<file path="config.mk">
export PLATFORM = ihp-sg13g2
export DESIGN_NAME = alu_arbiter_flat
export DESIGN_NICKNAME = d
export VERILOG_FILES = /design/src/rtl/alu_arbiter_if.sv /design/src/rtl/alu_arbiter.sv /design/src/flat_wrapper.sv
export SDC_FILE = /design/constraint.sdc
export NUM_CORES = 1
export LEC_CHECK = 0
export ABC_AREA = 1
export BUFFER_PORTS_ARGS = -buffer_cell sg13g2_buf_2
export CORE_MARGIN = 24
export CORE_UTILIZATION = 40
export DETAILED_ROUTE_END_ITERATION = 10
export PLACE_DENSITY = 0.7
export SLEW_MARGIN = 20
export SYNTH_ARGS = -nofsm -noshare
export SYNTH_HDL_FRONTEND = slang
export SYNTH_SLANG_ARGS = --single-unit
</file>
<file path="constraint.sdc">
create_clock -name clk -period 1.15 [get_ports clk]
set_clock_uncertainty 0.1 [all_clocks]
set_input_delay 0.1725 -clock clk [delete_from_list [all_inputs] [get_ports clk]]
set_output_delay 0.1725 -clock clk [all_outputs]
set_load 0.03 [all_outputs]
</file>
<file path="src/rtl/alu_arbiter_if.sv">
// One requester's link to the ALU arbiter: operation request handshake plus
// result response handshake.
interface alu_arbiter_if #(
  parameter int DW = 32
);
  logic          req_valid;
  logic          req_ready;
  logic [2:0]    req_op;
  logic [DW-1:0] req_a;
  logic [DW-1:0] req_b;
  logic          rsp_valid;
  logic          rsp_ready;
  logic [DW-1:0] rsp_out;
  logic          rsp_zero;

  modport master (
    output req_valid, req_op, req_a, req_b, rsp_ready,
    input  req_ready, rsp_valid, rsp_out, rsp_zero
  );

  modport slave (
    input  req_valid, req_op, req_a, req_b, rsp_ready,
    output req_ready, rsp_valid, rsp_out, rsp_zero
  );
endinterface

</file>
<file path="src/rtl/alu_arbiter.sv">
// Round-robin sharing of one combinational ALU between two requesters:
// accept -> execute one cycle -> hold the registered result until consumed.
//
// state  | meaning
// S_IDLE | waiting for a request; grant is combinational this cycle
// S_EXEC | operand registers drive the ALU; result captured at the edge
// S_RESP | result presented to the granted requester until rsp_ready
module alu_arbiter #(
  parameter int DW = 32
) (
  input  logic          clk,
  input  logic          rst_n,
  alu_arbiter_if.slave  req0,
  alu_arbiter_if.slave  req1,
  output logic [DW-1:0] alu_a,
  output logic [DW-1:0] alu_b,
  output logic [2:0]    alu_ctr,
  input  logic [DW-1:0] alu_out
);

  typedef enum logic [1:0] {S_IDLE, S_EXEC, S_RESP} state_t;

  state_t        state_q, state_d;
  logic          gnt_q, gnt_d;
  logic          last_q, last_d;
  logic [2:0]    op_q, op_d;
  logic [DW-1:0] a_q, a_d;
  logic [DW-1:0] b_q, b_d;
  logic [DW-1:0] res_q, res_d;
  logic          zero_q, zero_d;

  logic any_req;
  logic sel;
  logic rsp_take;

  // On a tie the requester that did not win last time gets the grant.
  assign any_req  = req0.req_valid | req1.req_valid;
  assign sel      = (req0.req_valid & req1.req_valid) ? ~last_q : req1.req_valid;
  assign rsp_take = gnt_q ? req1.rsp_ready : req0.rsp_ready;

  always_ff @(posedge clk or negedge rst_n) begin
    if (!rst_n) begin
      state_q <= S_IDLE;
      gnt_q   <= 1'b0;
      last_q  <= 1'b1;
      op_q    <= '0;
      a_q     <= '0;
      b_q     <= '0;
      res_q   <= '0;
      zero_q  <= 1'b0;
    end else begin
      state_q <= state_d;
      gnt_q   <= gnt_d;
      last_q  <= last_d;
      op_q    <= op_d;
      a_q     <= a_d;
      b_q     <= b_d;
      res_q   <= res_d;
      zero_q  <= zero_d;
    end
  end

  always_comb begin
    state_d = state_q;
    gnt_d   = gnt_q;
    last_d  = last_q;
    op_d    = op_q;
    a_d     = a_q;
    b_d     = b_q;
    res_d   = res_q;
    zero_d  = zero_q;
    case (state_q)
      S_IDLE: begin
        if (any_req) begin
          gnt_d   = sel;
          last_d  = sel;
          op_d    = sel ? req1.req_op : req0.req_op;
          a_d     = sel ? req1.req_a  : req0.req_a;
          b_d     = sel ? req1.req_b  : req0.req_b;
          state_d = S_EXEC;
        end
      end
      S_EXEC: begin
        res_d   = alu_out;
        zero_d  = (alu_out == '0);
        state_d = S_RESP;
      end
      S_RESP: begin
        if (rsp_take) state_d = S_IDLE;
      end
      default: state_d = S_IDLE;
    endcase
  end

  always_comb begin
    req0.req_ready = 1'b0;
    req1.req_ready = 1'b0;
    req0.rsp_valid = 1'b0;
    req1.rsp_valid = 1'b0;
    req0.rsp_out   = '0;
    req1.rsp_out   = '0;
    req0.rsp_zero  = 1'b0;
    req1.rsp_zero  = 1'b0;
    if (state_q == S_IDLE && any_req) begin
      if (sel) req1.req_ready = 1'b1;
      else     req0.req_ready = 1'b1;
    end
    if (state_q == S_RESP) begin
      if (gnt_q) begin
        req1.rsp_valid = 1'b1;
        req1.rsp_out   = res_q;
        req1.rsp_zero  = zero_q;
      end else begin
        req0.rsp_valid = 1'b1;
        req0.rsp_out   = res_q;
        req0.rsp_zero  = zero_q;
      end
    end
  end

  assign alu_a   = a_q;
  assign alu_b   = b_q;
  assign alu_ctr = op_q;

endmodule

</file>
<file path="src/flat_wrapper.sv">
// flat-port wrapper written by rule: the top's interface ports become plain ports
module alu_arbiter_flat 
#(
  parameter int DW = 32
)
  (clk, rst_n, alu_a, alu_b, alu_ctr, alu_out, req0_req_valid, req0_req_op, req0_req_a, req0_req_b, req0_rsp_ready, req0_req_ready, req0_rsp_valid, req0_rsp_out, req0_rsp_zero, req1_req_valid, req1_req_op, req1_req_a, req1_req_b, req1_rsp_ready, req1_req_ready, req1_rsp_valid, req1_rsp_out, req1_rsp_zero);
  alu_arbiter_if #(.DW(DW)) req0_i ();
  alu_arbiter_if #(.DW(DW)) req1_i ();
  input  logic clk;
  input  logic rst_n;
  output logic [DW-1:0] alu_a;
  output logic [DW-1:0] alu_b;
  output logic [2:0] alu_ctr;
  input  logic [DW-1:0] alu_out;
  input wire logic [$bits(req0_i.req_valid)-1:0] req0_req_valid;
  input wire logic [$bits(req0_i.req_op)-1:0] req0_req_op;
  input wire logic [$bits(req0_i.req_a)-1:0] req0_req_a;
  input wire logic [$bits(req0_i.req_b)-1:0] req0_req_b;
  input wire logic [$bits(req0_i.rsp_ready)-1:0] req0_rsp_ready;
  output wire logic [$bits(req0_i.req_ready)-1:0] req0_req_ready;
  output wire logic [$bits(req0_i.rsp_valid)-1:0] req0_rsp_valid;
  output wire logic [$bits(req0_i.rsp_out)-1:0] req0_rsp_out;
  output wire logic [$bits(req0_i.rsp_zero)-1:0] req0_rsp_zero;
  input wire logic [$bits(req1_i.req_valid)-1:0] req1_req_valid;
  input wire logic [$bits(req1_i.req_op)-1:0] req1_req_op;
  input wire logic [$bits(req1_i.req_a)-1:0] req1_req_a;
  input wire logic [$bits(req1_i.req_b)-1:0] req1_req_b;
  input wire logic [$bits(req1_i.rsp_ready)-1:0] req1_rsp_ready;
  output wire logic [$bits(req1_i.req_ready)-1:0] req1_req_ready;
  output wire logic [$bits(req1_i.rsp_valid)-1:0] req1_rsp_valid;
  output wire logic [$bits(req1_i.rsp_out)-1:0] req1_rsp_out;
  output wire logic [$bits(req1_i.rsp_zero)-1:0] req1_rsp_zero;
  assign req0_i.req_valid = req0_req_valid;
  assign req0_i.req_op = req0_req_op;
  assign req0_i.req_a = req0_req_a;
  assign req0_i.req_b = req0_req_b;
  assign req0_i.rsp_ready = req0_rsp_ready;
  assign req0_req_ready = req0_i.req_ready;
  assign req0_rsp_valid = req0_i.rsp_valid;
  assign req0_rsp_out = req0_i.rsp_out;
  assign req0_rsp_zero = req0_i.rsp_zero;
  assign req1_i.req_valid = req1_req_valid;
  assign req1_i.req_op = req1_req_op;
  assign req1_i.req_a = req1_req_a;
  assign req1_i.req_b = req1_req_b;
  assign req1_i.rsp_ready = req1_rsp_ready;
  assign req1_req_ready = req1_i.req_ready;
  assign req1_rsp_valid = req1_i.rsp_valid;
  assign req1_rsp_out = req1_i.rsp_out;
  assign req1_rsp_zero = req1_i.rsp_zero;
  alu_arbiter #(.DW(DW)) u_core (.clk(clk), .rst_n(rst_n), .req0(req0_i), .req1(req1_i), .alu_a(alu_a), .alu_b(alu_b), .alu_ctr(alu_ctr), .alu_out(alu_out));
endmodule
</file>
<file path="ihp-sg13g2_excerpts/config.mk">
# Excerpt of ihp-sg13g2/config.mk
# A value set with ?= is a default, which the design's own settings replace.
export DONT_USE_CELLS += \
sg13g2_lgcp_1 \
sg13g2_sighold \
sg13g2_slgcp_1 \
sg13g2_dfrbp_2
export IO_PLACER_V ?= Metal2
export IO_PLACER_H ?= Metal3
export CORE_MARGIN ?= 17.5
export PLACE_DENSITY ?= 0.65
export MIN_ROUTING_LAYER    ?= Metal2
export MAX_ROUTING_LAYER    ?= Metal5
</file>
<file path="ihp-sg13g2_excerpts/tech.lef">
# Excerpt of ihp-sg13g2/lef/sg13g2_tech.lef
LAYER Metal2
  TYPE ROUTING ;
  DIRECTION VERTICAL ;
  PITCH 0.48 ;
  WIDTH 0.20 ;
END Metal2
LAYER Metal3
  TYPE ROUTING ;
  DIRECTION HORIZONTAL ;
  PITCH 0.42 ;
  WIDTH 0.20 ;
END Metal3
LAYER Metal4
  TYPE ROUTING ;
  DIRECTION VERTICAL ;
  PITCH 0.48 ;
  WIDTH 0.20 ;
END Metal4
LAYER Metal5
  TYPE ROUTING ;
  DIRECTION HORIZONTAL ;
  PITCH 0.42 ;
  WIDTH 0.20 ;
END Metal5
# Excerpt of ihp-sg13g2/lef/sg13g2_stdcell.lef
SITE CoreSite
  CLASS CORE ;
  SIZE 0.48 BY 3.78 ;
END CoreSite
</file>
<file path="ihp-sg13g2_excerpts/setRC.tcl">
# Excerpt of ihp-sg13g2/setRC.tcl
# kohm/um and pF/um, for estimates until the routed wires are extracted.
set_layer_rc -layer Metal2 -resistance 2.53519E-03 -capacitance 1.69121E-04
set_layer_rc -layer Metal3 -resistance 1.54329E-03 -capacitance 1.82832E-04
set_layer_rc -layer Metal4 -resistance 6.31424E-04 -capacitance 1.66454E-04
set_layer_rc -layer Metal5 -resistance 6.84051E-04 -capacitance 8.57431E-05
set_wire_rc -signal -resistance 2.07259E-03 -capacitance 1.73072E-04
set_wire_rc -clock -resistance 2.48603E-03 -capacitance 1.44812E-04
</file>
<file path="ihp-sg13g2_excerpts/cells.lib">
/* Excerpt of the cell library that the flow read, with its values unchanged. Cells: for some kinds
   of gate, the type with the most total area after synthesis of run 1. It also covers part of the
   worst setup path after layout of run 1. Delay tables are given for some arcs of that path. The
   other tables are samples, cut to their first index points. Other cells, attributes and tables are
   omitted. */
/* ihp-sg13g2/lib/sg13g2_stdcell_typ_1p20V_25C.lib */
library (sg13g2_stdcell_typ_1p20V_25C) {
  delay_model : table_lookup;
  capacitive_load_unit (1,pf);
  leakage_power_unit : "1pW";
  time_unit : "1ns";
  voltage_unit : "1V";
  nom_temperature : 25;
  nom_voltage : 1.2;
  operating_conditions (sg13g2_stdcell_typ_1p20V_25C) {
    process : 1;
    temperature : 25;
    voltage : 1.2;
  }
  power_lut_template (POWER_7x7ds1) {
    variable_1 : input_transition_time;
    variable_2 : total_output_net_capacitance;
  }
  lu_table_template (TIMING_DELAY_7x7ds1) {
    variable_1 : input_net_transition;
    variable_2 : total_output_net_capacitance;
  }
  power_lut_template (passive_POWER_7x1ds1) {
    variable_1 : input_transition_time;
  }
  cell (sg13g2_buf_16) {
    area : 45.36;
    cell_leakage_power : 1385.39;
    pin (X) {
      direction : "output";
      function : "A";
    }
    pin (A) {
      direction : "input";
      capacitance : 0.0170499;
    }
  }
  cell (sg13g2_buf_2) {
    area : 9.072;
    pin (X) {
      direction : "output";
      function : "A";
      timing () {
        related_pin : "A";
        timing_sense : positive_unate;
        timing_type : combinational;
        cell_fall (TIMING_DELAY_7x7ds1) {
          index_1 ("0.0186, 0.0966, 0.174, 0.3294, 0.6408, 1.263, 2.5074");
          index_2 ("0.001, 0.0468, 0.078, 0.1296, 0.216, 0.36, 0.6");
          values ( \
            "0.0610477, 0.122568, 0.157706, 0.215185, 0.311077, 0.470558, 0.736255", \
            "0.0973287, 0.160149, 0.195372, 0.252816, 0.348678, 0.508213, 0.773823", \
            "0.121182, 0.185907, 0.221283, 0.278717, 0.374545, 0.533945, 0.799671", \
            "0.154834, 0.224317, 0.259635, 0.317004, 0.4127, 0.572011, 0.837483", \
            "0.200369, 0.278554, 0.314848, 0.371552, 0.466412, 0.625818, 0.890958", \
            "0.25536, 0.348347, 0.386094, 0.442896, 0.537948, 0.696205, 0.961124", \
            "0.323575, 0.436744, 0.478766, 0.539276, 0.635419, 0.794093, 1.05872" \
          );
        }
      }
    }
    pin (A) {
      direction : "input";
      capacitance : 0.00261926;
    }
  }
  cell (sg13g2_dfrbpq_1) {
    area : 48.9888;
    cell_leakage_power : 510.516;
    pin (Q) {
      direction : "output";
      function : "IQ";
    }
    pin (CLK) {
      direction : "input";
      capacitance : 0.00276968;
      internal_power () {
        rise_power (passive_POWER_7x1ds1) {
          index_1 ("0.0186, 0.0966");
          values ( \
            "0.0110468, 0.0106605" \
          );
        }
      }
    }
    pin (D) {
      direction : "input";
      capacitance : 0.00141962;
    }
    pin (RESET_B) {
      direction : "input";
      capacitance : 0.00508666;
    }
    ff (IQ,IQN) {
      clear : "RESET_B'";
      clocked_on : "CLK";
      next_state : "D";
    }
  }
  cell (sg13g2_dfrbpq_2) {
    area : 50.8032;
    pin (Q) {
      direction : "output";
      function : "IQ";
      timing () {
        related_pin : "CLK";
        timing_sense : non_unate;
        timing_type : rising_edge;
        cell_fall (TIMING_DELAY_7x7ds1) {
          index_1 ("0.0186, 0.0966, 0.174, 0.3294, 0.6408, 1.263, 2.5074");
          index_2 ("0.001, 0.0468, 0.078, 0.1296, 0.216, 0.36, 0.6");
          values ( \
            "0.166796, 0.229169, 0.264228, 0.321604, 0.417295, 0.576601, 0.841756", \
            "0.204373, 0.266674, 0.301771, 0.359087, 0.454836, 0.614001, 0.879566", \
            "0.229688, 0.291984, 0.327085, 0.384473, 0.480137, 0.639458, 0.904642", \
            "0.266348, 0.328652, 0.363775, 0.42114, 0.516847, 0.676008, 0.941281", \
            "0.317347, 0.379652, 0.414753, 0.472102, 0.567793, 0.727, 0.992259", \
            "0.386113, 0.448498, 0.483598, 0.540978, 0.636648, 0.795895, 1.06114", \
            "0.47277, 0.535037, 0.570129, 0.627507, 0.723248, 0.882508, 1.14765" \
          );
        }
      }
    }
    pin (CLK) {
      direction : "input";
      capacitance : 0.00277906;
    }
    pin (D) {
      direction : "input";
      capacitance : 0.00142328;
    }
    pin (RESET_B) {
      direction : "input";
      capacitance : 0.00513072;
    }
    ff (IQ,IQN) {
      clear : "RESET_B'";
      clocked_on : "CLK";
      next_state : "D";
    }
  }
  cell (sg13g2_nand2_2) {
    area : 10.8864;
    cell_leakage_power : 160.595;
    pin (Y) {
      direction : "output";
      function : "!(A*B)";
      internal_power () {
        related_pin : "B";
        rise_power (POWER_7x7ds1) {
          index_1 ("0.0186, 0.0966");
          index_2 ("0.001, 0.0468");
          values ( \
            "0.0038376, 0.00416932", \
            "0.00355756, 0.00389618" \
          );
        }
      }
    }
    pin (A) {
      direction : "input";
      capacitance : 0.00559162;
    }
    pin (B) {
      direction : "input";
      capacitance : 0.00571313;
    }
  }
  cell (sg13g2_nor2_1) {
    area : 7.2576;
    cell_leakage_power : 82.9235;
    pin (Y) {
      direction : "output";
      function : "!(A+B)";
      timing () {
        related_pin : "B";
        timing_sense : negative_unate;
        timing_type : combinational;
        cell_rise (TIMING_DELAY_7x7ds1) {
          index_1 ("0.0186, 0.0966, 0.174, 0.3294, 0.6408, 1.263, 2.5074");
          index_2 ("0.001, 0.0234, 0.039, 0.0648, 0.108, 0.18, 0.3");
          values ( \
            "0.0354437, 0.167884, 0.257977, 0.406183, 0.654438, 1.06774, 1.75696", \
            "0.0583183, 0.203188, 0.293381, 0.442158, 0.690831, 1.10461, 1.79402", \
            "0.0706742, 0.236449, 0.327929, 0.476635, 0.725244, 1.14, 1.82824", \
            "0.0875366, 0.294866, 0.395804, 0.54924, 0.798443, 1.21217, 1.90141", \
            "0.110238, 0.382659, 0.507416, 0.682432, 0.944948, 1.36212, 2.05097", \
            "0.139966, 0.503209, 0.664244, 0.885028, 1.19355, 1.64636, 2.34522", \
            "0.178398, 0.659607, 0.878351, 1.16965, 1.5666, 2.11326, 2.89652" \
          );
        }
      }
    }
    pin (A) {
      direction : "input";
      capacitance : 0.00304068;
    }
    pin (B) {
      direction : "input";
      capacitance : 0.00291906;
    }
  }
  cell (sg13g2_o21ai_1) {
    area : 9.072;
    cell_leakage_power : 126.64;
    pin (Y) {
      direction : "output";
      function : "!((A1+A2)*B1)";
    }
    pin (A1) {
      direction : "input";
      capacitance : 0.00337155;
    }
    pin (A2) {
      direction : "input";
      capacitance : 0.0033406;
    }
    pin (B1) {
      direction : "input";
      capacitance : 0.00320963;
    }
  }
}
</file>
# ---- Yosys cells after proc, flatten, opt, wreduce, memory -nomap -nowiden
# Cells that the tools add are included.
dict set report word_totals {
  latch_bits 0
  ram_bits 0
  output_inout_bits 137
  elab_cells 44
  mem_count 0
  rom_bits 0
  reg_bits 104
}
dict set report op_classes {
  n_div 0
  n_mux 24
  multipliers 0
  reduce_logical 5
  magnitude_cmp 0
  n_addsub 0
  n_bitwise 3
  shift 0
  n_eq_ne 4
}
# cell n
set op_table {}
lappend op_table {{$mux 32} 6}
lappend op_table {{$logic_not 32->1} 1}
lappend op_table {{$mux 1} 14}
lappend op_table {{$pmux 2 s3} 1}
lappend op_table {{$mux 2} 2}
lappend op_table {{$ne 2x1->1 const B} 2}
lappend op_table {{$reduce_and 2->1} 2}
lappend op_table {{$mux 3} 1}
lappend op_table {{$eq 2x1->1 const B} 1}
lappend op_table {{$eq 2x2->1 const B} 1}
lappend op_table {{$logic_not 2->1} 1}
lappend op_table {{$and 1x1->1} 1}
lappend op_table {{$logic_and 1x1->1} 1}
lappend op_table {{$not 1->1} 1}
lappend op_table {{$or 1x1->1} 1}

# ---- Depth between registers and ports, before layout
# Gate-level depths: netlist of run 1.
dict set report logic_depth {
  ltp_word 4
  depth_mapped 9
  ltp_nobuf 7
}

# ---- Least setup slack after synthesis of run 1
# OpenSTA, ideal clock, no wires.
dict set report synth_timing {
  path_type {register -> output}
  from {register u_core.state_q[0]}
  to {output port req0_rsp_out[0]}
  arrival_ps 973
  path_stages_with_launch 7
  path_slack_ps -95
  path_buffers 1
  path_cell_list {dfrbpq_1 -> inv_1 -> nand2_1 -> nor2_1 -> inv_2 -> buf_4 -> nor2_1}
}
dict set report synth_between {
  elab_chain_cells 2
}
# item line_no
set synth_rtl {}
lappend synth_rtl {{from (decl)} alu_arbiter.sv:23} ;# state_t state_q, state_d;
lappend synth_rtl {{from (signal assigned)} alu_arbiter.sv:52} ;# state_q <= state_d;
lappend synth_rtl {{$eq 2x2->1} alu_arbiter.sv:108} ;# if (state_q == S_RESP) begin
lappend synth_rtl {{$mux 32} alu_arbiter.sv:108}
lappend synth_rtl {{to (decl)} flat_wrapper.sv:22} ;# output wire logic [$bits(req0_i.rsp_out)-1:0] req0_rsp_out;
# No other way between the ends.

# ---- Worst setup path in the final report of run 1
dict set report layout_timing {
  from {register u_core.state_q[0]}
  to {output port req0_rsp_out[18]}
}
# Same word-level chain as after synthesis.

# ---- Use of the excerpt's cells after synthesis of run 1
# cell_type n area_um2
set synth_cell_usage {}
lappend synth_cell_usage {dfrbpq_1 104 5094.8}
lappend synth_cell_usage {nand2_2 116 1262.8}
lappend synth_cell_usage {nor2_1 86 624.2}
lappend synth_cell_usage {buf_16 12 544.3}
lappend synth_cell_usage {o21ai_1 46 417.3}
lappend synth_cell_usage {buf_2 7 63.5}
lappend synth_cell_usage {{other types (17)} 255 2079.3}
lappend synth_cell_usage {{all cells} 626 10086.2}

# ---- Slew, load and delay along the final worst setup path of run 1
# Extracted parasitics: loads include the wires, and delays are computed at the effective capacitance, not at the whole load.
dict set report layout_launch {
  path_type {register -> output}
  launch_clock_arrival_ns 0.2972
}
# cell_type pins edges wire_delay_in_ns input_slew_ns fanout load_cap_pF arc_delay_ns out_arrival_ns
set layout_arcs {}
lappend layout_arcs {dfrbpq_2 CLK->Q rise->fall 0.0000 0.0291 2 0.0144 0.1901 0.4873}
lappend layout_arcs {inv_2 A->Y fall->rise 0.0002 0.0352 2 0.0109 0.0368 0.5242}
lappend layout_arcs {nand2_2 A->Y rise->fall 0.0001 0.0313 2 0.0133 0.0590 0.5834}
lappend layout_arcs {nor2_2 B->Y fall->rise 0.0001 0.0515 2 0.0204 0.1037 0.6872}
lappend layout_arcs {inv_4 A->Y rise->fall 0.0003 0.1027 8 0.0697 0.0970 0.7845}
lappend layout_arcs {buf_2 A->X fall->fall 0.0006 0.0793 4 0.0284 0.1264 0.9116}
lappend layout_arcs {nor2_1 B->Y fall->rise 0.0002 0.0562 1 0.0062 0.0782 0.9900}
lappend layout_arcs {buf_2 A->X rise->rise 0.0000 0.0724 1 0.0362 0.1357 1.1258}
dict set report layout_capture {
  arrival_ns 1.1269
  required_time_ns 0.8775
  path_slack_ns -0.2494
}

==> metrics.md, run 1 <==
| Metric | Value |
|---|---|
| Final core occ | `74.84%` |
| Dpl hpwl | `24320 µm` |
| Slew Viols, Final | `0` |
| CTS tree | `built` |
| Layout cell share with drive strength beyond 1 | `48.79%` |
| Largest net degree at the start of global routing | `17` |
| Synth warnings | `1` |
| Sink Count | `104` |
| Crit path top cell by count | `buf_2` |
| Top FF cell, synth | `dfrbpq_1` |
| Failing checks | `max-fanout violations, negative setup slack` |
| H-tree Lvls | `4` |
| Slowest cell on the critical path | `dfrbpq_2` |
| Power Total | `0.01999 W` |
| Initial Util | `41.09%` |
| Worst Hold Class | `in -> reg` |
| Storage element area | `5098 µm²` |
| Fin area | `18370 µm²` |
| CP arrival | `1.13 ns` |
| Final setup violation count | `131` |
| Row cnt | `41` |
| Ant diodes | `0` |
| Most frequent cell after synthesis | `nand2_2` |
| Status | `finished, violations left` |
| CTS Buf Count | `17` |
| Layout Cells excl Fill | `1201` |
| Synthesized Nets | `798` |
| Worst vdd ir | `12260 µV` |
| Cell Area, Placed | `13040 µm²` |
| Syn avg cell area | `16.11 µm²` |
| CP Cell Sequence | `inv_2, nand2_2, nor2_2, inv_4, buf_2, nor2_1, buf_2` |
| Max Freq | `714.6 MHz` |
| Crit path kind | `reg -> out` |
| Synth top area share | `50.51%` |
| Setup ws final | `-0.2494 ns` |
| Final worst-path cycle share | `121.7%` |
| Worst-case clock buffer depth | `2` |
| Synth top cells by count | `nand2_2 (116), nand2_1 (113), dfrbpq_1 (104)` |
| Final hold viol count | `0` |
| Footprint of the multi-input gates | `4113 µm²` |
| Cells after DPL | `984` |
| CP delay by family, top | `buffers and inverters` |
| Seq/Total Area, Yosys | `50.51%` |
| CP max FO | `8` |
| Mapped cell area | `10090 µm²` |
| I/O Buffers | `308` |
| Fillcell total | `869` |
| Post-Route WL | `40290 µm` |
| DRT antenna net count | `0` |
| Drt via density | `5.734` |
| Routed WL per cell | `33.55 µm` |
| Tapcells | `0` |
| DRT iter0 DRCs | `577` |
| GRT Total Usage | `11.44%` |
| Critical Path Max Stage Delay | `0.19 ns` |
| CP Capture Type | `output pin` |
| First-pass GRT wire length | `53020 µm` |
| Number of global-route vias before repair | `6595` |
| IO Count | `309` |
| Leakage | `646.3 nW` |
| Worst-Skew Late Latency | `0.30 ns` |
| Period minus WS final | `1.399 ns` |
| Max-Cap Viols | `0` |
| Post-synth top area cell | `dfrbpq_1` |
| Nets | `1367` |
| Gpl congestion | `0.6168` |
| DIE AREA | `42760 µm²` |
| Power Density | `1088 nW/µm²` |
| Post-Synthesis Cells | `626` |
| Routed vias | `6886` |
| Root Buffer | `buf_8` |
| Crit path launch | `u_core.state_q[0]$_DFFE_PN0P_` |
| Core area | `24550 µm²` |
| RSZ-0062 raised after global routing | `yes` |
| Area delta synth->final | `82.15%` |
| Congestion Overflow GR | `0` |
| Die Y | `206.8 µm` |
| Reg-to-Reg Start | `u_core.state_q[1]$_DFFE_PN0P_` |
| Synth Register Bits | `104` |
| Die W | `206.8 µm` |
| CP required | `0.88 ns` |
| Synth top area cells | `dfrbpq_1 (51%), nand2_2 (13%), nand2_1 (8.1%)` |
| Drc violations | `0` |
| Yosys cell types | `23` |
| Worst-Margin Slew | `0.2235 ns` |
| Hold_sp | `req0_req_b[27]` |
| Crit path buffers/inverters | `4` |
| Clock-pin slew on the worst setup and hold paths | `0.03 ns` |
| Initial antenna violation count | `0` |
| DRT Pass-1 Iters | `4` |
| Rel. slew slack | `91.09%` |
| CP Launch Type | `register` |
| Max-fanout violation count | `1` |
[flip-flops by register name, indices dropped and copies added, names as in the netlist]
| signal | flops |
|---|---|
| u_core.alu_b | 32 |
| u_core.alu_ctr | 3 |
| u_core.alu_a | 32 |
| u_core.zero_q | 1 |
| u_core.last_q | 1 |
| u_core.state_q | 2 |
| u_core.gnt_q | 1 |
| u_core.res_q | 32 |
[where the power goes]
group | total (W) | internal, W | switching, W
clock | 0.00320 | 0.00210 | 0.00110
combinational | 0.00894 | 0.00400 | 0.00494
sequential | 0.00785 | 0.00732 | 0.000526
[final cells by class]
| cell class | instances | area share, % |
|---|---|---|
| clock buffer | 17 | 4.079 |
| multi-input combinational | 445 | 22.39 |
| inverter | 41 | 1.353 |
| clock inverter | 8 | 0.2370 |
| sequential | 104 | 27.75 |
| timing repair buffer | 586 | 44.19 |
[tightest hold or removal path: cells and delay by family]
kind,cells,cell delay (ns)
AO/OA/AOI/OAI,2,0.16
buffers and inverters,1,0.06
[stage by stage]
step | TNS [ns] | worst slack [ns] | hold WS, ns
after floorplan | -5.722 | -0.09510 | 0.1695
final | -21.04 | -0.2494 | 0.03624
after CTS | -14.89 | -0.2088 | 0.0004559
after global placement | 0 | 0.01648 | 0.1787
after detailed placement | -0.03076 | -0.01471 | 0.1824
after global routing | -29.95 | -0.3314 | 0.01820
[logic make-up (layout without fill, tap and decap cells)]
family / count (synthesis) / in the layout / synth area share (%)
compound gates: 49 / 49 / 4.533
simple gates: 396 / 396 / 34.27
buf+inv: 77 / 652 / 10.69
flops: 104 / 104 / 50.51
[repair_timing]
action                     CTS  global route
gates resized for setup    149           102
setup endpoints to repair   70           164
pin swaps                    5            13
setup buffers               14            27
hold endpoints to repair    99             1
hold buffers               160             1
[final timing paths]
check                                                end  cells past startpoint  slack (ns)
max in group asynchronous    u_core.alu_b[3]$_DFFE_PN0P_                      3        0.54
hold reg to reg             u_core.alu_b[28]$_DFFE_PN0P_                      2        0.20
min in group asynchronous   u_core.res_q[12]$_DFFE_PN0P_                      1        0.05
setup / recovery                        req0_rsp_out[18]                      7       -0.25
hold / removal              u_core.alu_b[27]$_DFFE_PN0P_                      3        0.04
setup reg to reg           u_core.alu_ctr[0]$_DFFE_PN0P_                     12       -0.17
[cell usage in the layout, fill, tap and decap left out, drive strengths merged]
| master | n |
|---|---|
| o21ai | 46 |
| nor2b | 12 |
| buf | 442 |
| and2 | 1 |
| nand3b | 1 |
| dfrbpq | 104 |
| nand2 | 229 |
| nor2 | 88 |
| a21o | 2 |
| inv | 49 |
| nand2b | 3 |
| dlygate4sd3 | 161 |
| a21oi | 1 |
| nor3 | 1 |
| nand3 | 61 |
[metal layers]
metal	vias up	share of wire (%)	wire length (µm)	global-route usage (%)
Metal2	3304	56	22360	31.70
Metal4	4	7.2	2905	0.5308
Metal3	395	37	15020	15.40
Metal5	-	0.0099	4	0
Metal1	3183	-	-	-
Note: power is estimated with default switching activity, not from simulation.
==> run 2: changes to the inputs <==
--- a/config.mk
+++ b/config.mk
@@ -11,6 +11,7 @@
 export CORE_UTILIZATION = 40
 export DETAILED_ROUTE_END_ITERATION = 10
 export PLACE_DENSITY = 0.7
+export SETUP_SLACK_MARGIN = 0.15
 export SLEW_MARGIN = 20
 export SYNTH_ARGS = -nofsm -noshare
 export SYNTH_HDL_FRONTEND = slang
==> constraint.sdc (replaced) <==
create_clock -name clk -period 1.7 [get_ports clk]
set_clock_uncertainty 0.1 [all_clocks]
set_input_delay 0.255 -clock clk [delete_from_list [all_inputs] [get_ports clk]]
set_output_delay 0.255 -clock clk [all_outputs]
set_load 0.03 [all_outputs]
==> run 2 against run 1 <==
Against the previous run: the flow finishes with violations (max-fanout violations); sequential cell count did not move; final cell count decreased by 16%; setup slack improved by 0.49 ns; combinational power shrank 53%; die area did not move; global-route usage is 3.0 points lower; register-to-register slack improved by 0.56 ns; non-clock buffer count shrank 198; via count shrank 24%; first-iteration DRC count is 63% lower; critical path depth is the same; largest power group is now registers.
==> metrics.md, run 2 (synthesis results as in run 1) <==
| Metric | Value |
|---|---|
| Largest net degree at the start of global routing | `17 (unchanged)` |
| DRT iter0 DRCs | `216 (was 577)` |
| Row cnt | `41 (unchanged)` |
| Failing checks | `max-fanout violations (was max-fanout violations, negative setup slack)` |
| Gpl congestion | `0.6156 (was 0.6168)` |
| Initial antenna violation count | `0 (unchanged)` |
| Die Y | `206.8 µm (unchanged)` |
| Max Freq | `684.5 MHz` |
| Routed vias | `5224 (was 6886)` |
| Final hold viol count | `0 (unchanged)` |
| CP Cell Sequence | `inv_2, nand2_2, nor2_2, inv_4, buf_1, nor2_1, buf_2 (was inv_2, nand2_2, nor2_2, inv_4, buf_2, nor2_1, buf_2)` |
| Rel. slew slack | `90.13% (was 91.09%)` |
| Ant diodes | `0 (unchanged)` |
| DIE AREA | `42760 µm² (unchanged)` |
| Nets | `1169 (was 1367)` |
| CP max FO | `8 (unchanged)` |
| Setup TNS | `0 ns (was -21.04 ns)` |
| I/O Buffers | `308 (unchanged)` |
| Worst-Margin Slew | `0.2474 ns (was 0.2235 ns)` |
| Slew Viols, Final | `0 (unchanged)` |
| Fillcell total | `1407 (was 869)` |
| CP arrival | `1.11 ns (was 1.13 ns)` |
| Die W | `206.8 µm (unchanged)` |
| Core area | `24550 µm² (unchanged)` |
| Hold buffers post-CTS | `0 (was 160)` |
| Leakage | `776.1 nW (was 646.3 nW)` |
| Tapcells | `0 (unchanged)` |
| Routed WL per cell | `28.21 µm (was 33.55 µm)` |
| Metal4 routed WL | `529 µm (was 2905 µm)` |
| Fin area | `13620 µm² (was 18370 µm²)` |
| Drc violations | `0 (unchanged)` |
| Drt via density | `5.208 (was 5.734)` |
| Status | `finished, violations left (unchanged)` |
| Initial Util | `41.09% (unchanged)` |
| Most common cell after layout, fill and taps aside | `buf_2 (unchanged)` |
| Worst-Skew Late Latency | `0.29 ns (was 0.30 ns)` |
| DRT antenna net count | `0 (unchanged)` |
| CTS tree | `built (unchanged)` |
| CP Launch Type | `register (unchanged)` |
| IO Count | `309 (unchanged)` |
| Final core occ | `55.48% (was 74.84%)` |
| Most frequent cells in the layout | `buf_2 (318), nand2_2 (117), nand2_1 (112) (was buf_2 (285), dlygate4sd3_1 (161), nand2_2 (120))` |
| Slowest cell on the critical path | `dfrbpq_2 (unchanged)` |
| Sink Count | `104 (unchanged)` |
| Clock-pin slew on the worst setup and hold paths | `0.03 ns (about the same)` |
| RSZ-0062 raised after global routing | `no (was yes)` |
| H-tree Lvls | `4 (unchanged)` |
| Crit path kind | `reg -> out (unchanged)` |
| Cell Area, Placed | `12620 µm² (was 13040 µm²)` |
| Critical Path Max Stage Delay | `0.19 ns (about the same)` |
| Max-fanout violation count | `1 (unchanged)` |
| Layout cell share with drive strength beyond 1 | `48.26% (was 48.79%)` |
| DRT Pass-1 Iters | `5 (was 4)` |
| Max-Cap Viols | `0 (unchanged)` |
| Worst vdd ir | `10260 µV (was 12260 µV)` |
| Number of global-route vias before repair | `5244 (was 6595)` |
| Post-Route WL | `28300 µm (was 40290 µm)` |
| Metal3 WL post-DR | `12410 µm (was 15020 µm)` |
| Power Density | `852.4 nW/µm² (was 1088 nW/µm²)` |
| Final worst-path cycle share | `85.94%` |
| Congestion Overflow GR | `0 (unchanged)` |
| CP required | `1.34 ns (was 0.88 ns)` |
| Final setup violation count | `0 (was 131)` |
| Worst Hold Class | `in -> reg (unchanged)` |
| First-pass GRT wire length | `39270 µm (was 53020 µm)` |
| Root Buffer | `buf_8 (unchanged)` |
| Worst-case clock buffer depth | `2 (unchanged)` |
| CP Capture Type | `output pin (unchanged)` |
| Storage element area | `5097 µm² (was 5098 µm²)` |
| Metal2 wire length | `15360 µm (was 22360 µm)` |
| Area delta synth->final | `35.02% (was 82.15%)` |
| Footprint of the multi-input gates | `3961 µm² (was 4113 µm²)` |
| Dpl hpwl | `24120 µm (was 24320 µm)` |
| GRT Total Usage | `8.454% (was 11.44%)` |
| Period minus WS final | `1.461 ns` |
| CTS Buf Count | `17 (unchanged)` |
run 2: cell count changes in the layout (fill, tap and decap cells not counted), moves of 22 or more:
cell | previous run | this run
buf_2 | 285 | 318
nor2_2 | 53 | 14
buf_8 | 80 | 7
buf_1 | 38 | 60
dlygate4sd3_1 | 161 | 0
nor2_1 | 35 | 74
run 2: metal layers:
layer | up-vias | GRT usage (%) | part of all wire [%]
Metal5 | - | 0 | 0
Metal1 | 2780 | - | -
Metal3 | 70 | 13.41 | 44
Metal4 | 0 | 0.1873 | 1.9
Metal2 | 2374 | 21.04 | 54
run 2: path summary, 6_finish.rpt:
kind	start	end	slack, ns	cells after the start
setup / recovery	u_core.state_q[0]$_DFFE_PN0P_	req1_rsp_out[23]	0.24	7
hold / removal	alu_out[18]	u_core.res_q[18]$_DFFE_PN0P_	0.03	3
setup reg to reg	u_core.state_q[1]$_DFFE_PN0P_	u_core.alu_b[9]$_DFFE_PN0P_	0.39	8
hold reg to reg	u_core.alu_a[31]$_DFFE_PN0P_	u_core.alu_a[31]$_DFFE_PN0P_	0.19	2
max in group asynchronous	rst_n	u_core.state_q[1]$_DFFE_PN0P_	0.90	3
min in group asynchronous	rst_n	u_core.res_q[7]$_DFFE_PN0P_	0.11	1
run 2: critical path, delay by kind of cell, from the launching register on:
| kind | cells | cell delay, ns |
|---|---|---|
| buf+inv | 4 | 0.35 |
| flops | 1 | 0.19 |
| simple gates | 3 | 0.26 |
run 2: what timing repair did:
item | 4_1_cts | 5_1_grt
pin swaps | 1 | 2
cloned | 0 | 0
endpoints found under the setup margin | 55 | 53
setup buffers | 1 | 9
endpoints found under the hold margin | 0 | 0
gates resized for setup | 9 | 24
run 2: area by class of cell:
type / instances / share of cell area (%)
clock buffer: 17 / 5.502
timing repair buffer: 388 / 25.85
clock inverter: 8 / 0.3197
sequential: 104 / 37.42
inverter: 41 / 1.825
multi-input combinational: 445 / 29.08
run 2: power by group:
part / internal (W) / total, W / switching [W]
clock network: 0.00142 / 0.00213 / 0.000708
registers: 0.00495 / 0.00526 / 0.000311
logic: 0.00148 / 0.00421 / 0.00274
run 2: metrics by stage:
| stage | power, W | hold WS [ns] | worst slack, ns | std cells |
|---|---|---|---|---|
| 6_report | 0.01161 | 0.02977 | 0.2391 | 1003 |
| 5_1_grt | 0.01219 | 0.003894 | 0.1388 | 1003 |
| 4_1_cts | 0.01161 | 0.008368 | 0.1507 | 994 |
| 2_1_floorplan | 0.008161 | 0.1707 | 0.3724 | 626 |
| 3_3_place_gp | 0.009372 | 0.1849 | 0.2996 | 968 |
| 3_5_place_dp | 0.009417 | 0.1823 | 0.2394 | 968 |
==> run 3: changes to the inputs <==
--- a/config.mk
+++ b/config.mk
@@ -10,7 +10,7 @@
 export CORE_MARGIN = 24
 export CORE_UTILIZATION = 40
 export DETAILED_ROUTE_END_ITERATION = 10
-export PLACE_DENSITY = 0.7
+export PLACE_DENSITY = 0.66
 export SETUP_SLACK_MARGIN = 0.15
 export SLEW_MARGIN = 20
 export SYNTH_ARGS = -nofsm -noshare
==> run 3 against run 2 <==
Against the previous run: largest power group unchanged; die area unchanged; the flow still finishes with violations (max-fanout violations); total power down 0.24%; non-clock buffer count up 9; count of clock-buffer cells in the layout unchanged; worst hold slack worse by 0.0011 ns; combinational power about the same.
==> metrics.md, run 3 (synthesis results as in run 1) <==
| Metric | Value |
|---|---|
| Setup TNS | `0 ns (unchanged)` |
| Area delta synth->final | `34.66% (was 35.02%)` |
| CP Launch Type | `register (unchanged)` |
| CP Capture Type | `output pin (unchanged)` |
| H-tree Lvls | `4 (unchanged)` |
| Hold_sp | `alu_out[28] (was alu_out[18])` |
| Reg2reg setup slack | `0.37 ns (was 0.39 ns)` |
| Footprint of the multi-input gates | `3925 µm² (was 3961 µm²)` |
| Worst vdd ir | `9923 µV (was 10260 µV)` |
| Slowest cell on the critical path | `dfrbpq_1 (was dfrbpq_2)` |
| CP Cell Sequence | `inv_2, nand2_2, nor2_2, inv_4, buf_1, nor2_1, buf_2 (unchanged)` |
| Period minus WS final | `1.463 ns (was 1.461 ns)` |
| RSZ-0062 raised after global routing | `no (unchanged)` |
| Die Y | `206.8 µm (unchanged)` |
| I/O Buffers | `308 (unchanged)` |
| Crit path buffers/inverters | `4 (unchanged)` |
| Fillcell total | `1430 (was 1407)` |
| Drc violations | `0 (unchanged)` |
| Layout cell share with drive strength beyond 1 | `46.94% (was 48.26%)` |
| Worst-case clock buffer depth | `2 (unchanged)` |
| DIE AREA | `42760 µm² (unchanged)` |
| Max Freq | `683.4 MHz (was 684.5 MHz)` |
| Largest net degree at the start of global routing | `17 (unchanged)` |
| Congestion Overflow GR | `0 (unchanged)` |
| Hold Crit Depth | `3 (unchanged)` |
| Failing checks | `max-fanout violations (unchanged)` |
| DRT iter0 DRCs | `161 (was 216)` |
| Nets | `1178 (was 1169)` |
| WP depth | `7 (unchanged)` |
| Tapcells | `0 (unchanged)` |
| Hold buffers post-CTS | `0 (unchanged)` |
| Number of global-route vias before repair | `5568 (was 5244)` |
| Storage element area | `5097 µm² (unchanged)` |
| CP arrival | `1.11 ns (about the same)` |
| Row cnt | `41 (unchanged)` |
| CTS tree | `built (unchanged)` |
| Status | `finished, violations left (unchanged)` |
| DRT antenna net count | `0 (unchanged)` |
| Cells after DPL | `978 (was 968)` |
| Crit path kind | `reg -> out (unchanged)` |
| Post-Route WL | `29350 µm (was 28300 µm)` |
| Routed WL per cell | `29.01 µm (was 28.21 µm)` |
| Final worst-path cycle share | `86.07% (was 85.94%)` |
| Critical Path Max Stage Delay | `0.19 ns (about the same)` |
| Final setup violation count | `0 (unchanged)` |
| Initial antenna violation count | `0 (unchanged)` |
| First-pass GRT wire length | `41490 µm (was 39270 µm)` |
| Initial Util | `41.09% (unchanged)` |
| Routed vias | `5224 (unchanged)` |
| Drt via density | `5.162 (was 5.208)` |
| Root Buffer | `buf_8 (unchanged)` |
| Final hold viol count | `0 (unchanged)` |
| Dpl hpwl | `25220 µm (was 24120 µm)` |
| Most frequent cells in the layout | `buf_2 (323), nand2_2 (117), nand2_1 (112) (was buf_2 (318), nand2_2 (117), nand2_1 (112))` |
| Worst Hold Class | `in -> reg (unchanged)` |
| CTS Buf Count | `17 (unchanged)` |
| Power Density | `852.6 nW/µm² (was 852.4 nW/µm²)` |
| Reg-to-Reg Start | `u_core.state_q[0]$_DFFE_PN0P_ (was u_core.state_q[1]$_DFFE_PN0P_)` |
| Slew Viols, Final | `0 (unchanged)` |
| Clock-pin slew on the worst setup and hold paths | `0.03 ns (about the same)` |
| CP delay by family, top | `buffers and inverters (unchanged)` |
| Rel. slew slack | `88.70% (was 90.13%)` |
| Max-Cap Viols | `0 (unchanged)` |
| Hold EP | `u_core.res_q[28]$_DFFE_PN0P_ (was u_core.res_q[18]$_DFFE_PN0P_)` |
| CP required | `1.34 ns (about the same)` |
| Gpl congestion | `0.6195 (was 0.6156)` |
| Layout Cells excl Fill | `1012 (was 1003)` |
| Sink Count | `104 (unchanged)` |
| IO Count | `309 (unchanged)` |
| CP max FO | `6 (was 8)` |
| Leakage | `773.0 nW (was 776.1 nW)` |
| Max-fanout violation count | `1 (unchanged)` |
| Worst-Skew Late Latency | `0.30 ns (was 0.29 ns)` |
| Die W | `206.8 µm (unchanged)` |
| DRT Pass-1 Iters | `4 (was 5)` |
| Worst-Margin Slew | `0.2835 ns (was 0.2474 ns)` |
| GRT Total Usage | `8.933% (was 8.454%)` |
| Core area | `24550 µm² (unchanged)` |
| Most common cell after layout, fill and taps aside | `buf_2 (unchanged)` |
| Ant diodes | `0 (unchanged)` |
| Reg2Reg Depth | `9 (was 8)` |
| Reg2reg end | `u_core.alu_b[10]$_DFFE_PN0P_ (was u_core.alu_b[9]$_DFFE_PN0P_)` |
-- run 3: layout make-up --
| cell class | instances | area share [%] |
|---|---|---|
| inverters | 41 | 1.830 |
| repair buffers | 397 | 25.92 |
| clock inverters | 8 | 0.3206 |
| clock buffers | 17 | 5.517 |
| multi-input cells | 445 | 28.89 |
| flip-flops and latches | 104 | 37.52 |
-- run 3: worst max-delay path by stage --
stage | from | endpoint | slack [ns]
detailed placement | req0_req_valid | u_core.alu_b[14]$_DFFE_PN0P_ | 0.28
CTS | u_core.state_q[0]$_DFFE_PN0P_ | req1_rsp_out[19] | 0.13
floorplan | u_core.state_q[0]$_DFFE_PN0P_ | req0_rsp_out[0] | 0.37
global route | u_core.state_q[0]$_DFFE_PN0P_ | req0_rsp_out[8] | 0.15
finish | u_core.state_q[0]$_DFFE_PN0P_ | req1_rsp_out[11] | 0.24
global placement | req0_req_valid | u_core.alu_b[13]$_DFFE_PN0P_ | 0.32
-- run 3: routing by layer --
metal	vias up	global-route usage [%]	share of wire [%]	wire (µm)
Metal1	2801	-	-	-
Metal2	2388	22.94	57	16630
Metal3	35	13.77	43	12550
Metal4	0	0	0.61	178
Metal5	-	0	0	0
-- run 3: per-stage QoR --
stage / instance area [µm²] / power (W) / utilization, % / hold WS, ns / setup WS (ns)
after floorplan: 10090 / 0.008161 / - / 0.1707 / 0.3724
after global placement: 12660 / 0.009393 / 51.57 / 0.1820 / 0.3196
after detailed placement: 12660 / 0.009437 / 51.57 / 0.1808 / 0.2765
after CTS: 13470 / 0.01161 / 54.86 / 0.007608 / 0.1328
after global routing: 13580 / 0.01218 / 55.33 / 0.004323 / 0.1486
final: 13580 / 0.01158 / 55.33 / 0.02869 / 0.2367
-- run 3: where the power goes --
| part | switching [W] | total, W | internal [W] |
|---|---|---|---|
| logic | 0.00274 | 0.00419 | 0.00145 |
| clock network | 0.000711 | 0.00213 | 0.00142 |
| registers | 0.000306 | 0.00526 | 0.00495 |
-- run 3: timing repair --
item	CTS	global route
gates resized for setup	6	13
cloned	0	0
endpoints found under the setup margin	59	64
endpoints found under the hold margin	0	0
setup buffers	0	9
pin swaps	0	3
-- run 3: worst register-to-register path, delay by kind of cell (launching register included) --
family / cells / stage delay (ns)
buf+inv: 4 / 0.48
flops: 1 / 0.19
simple gates: 5 / 0.44
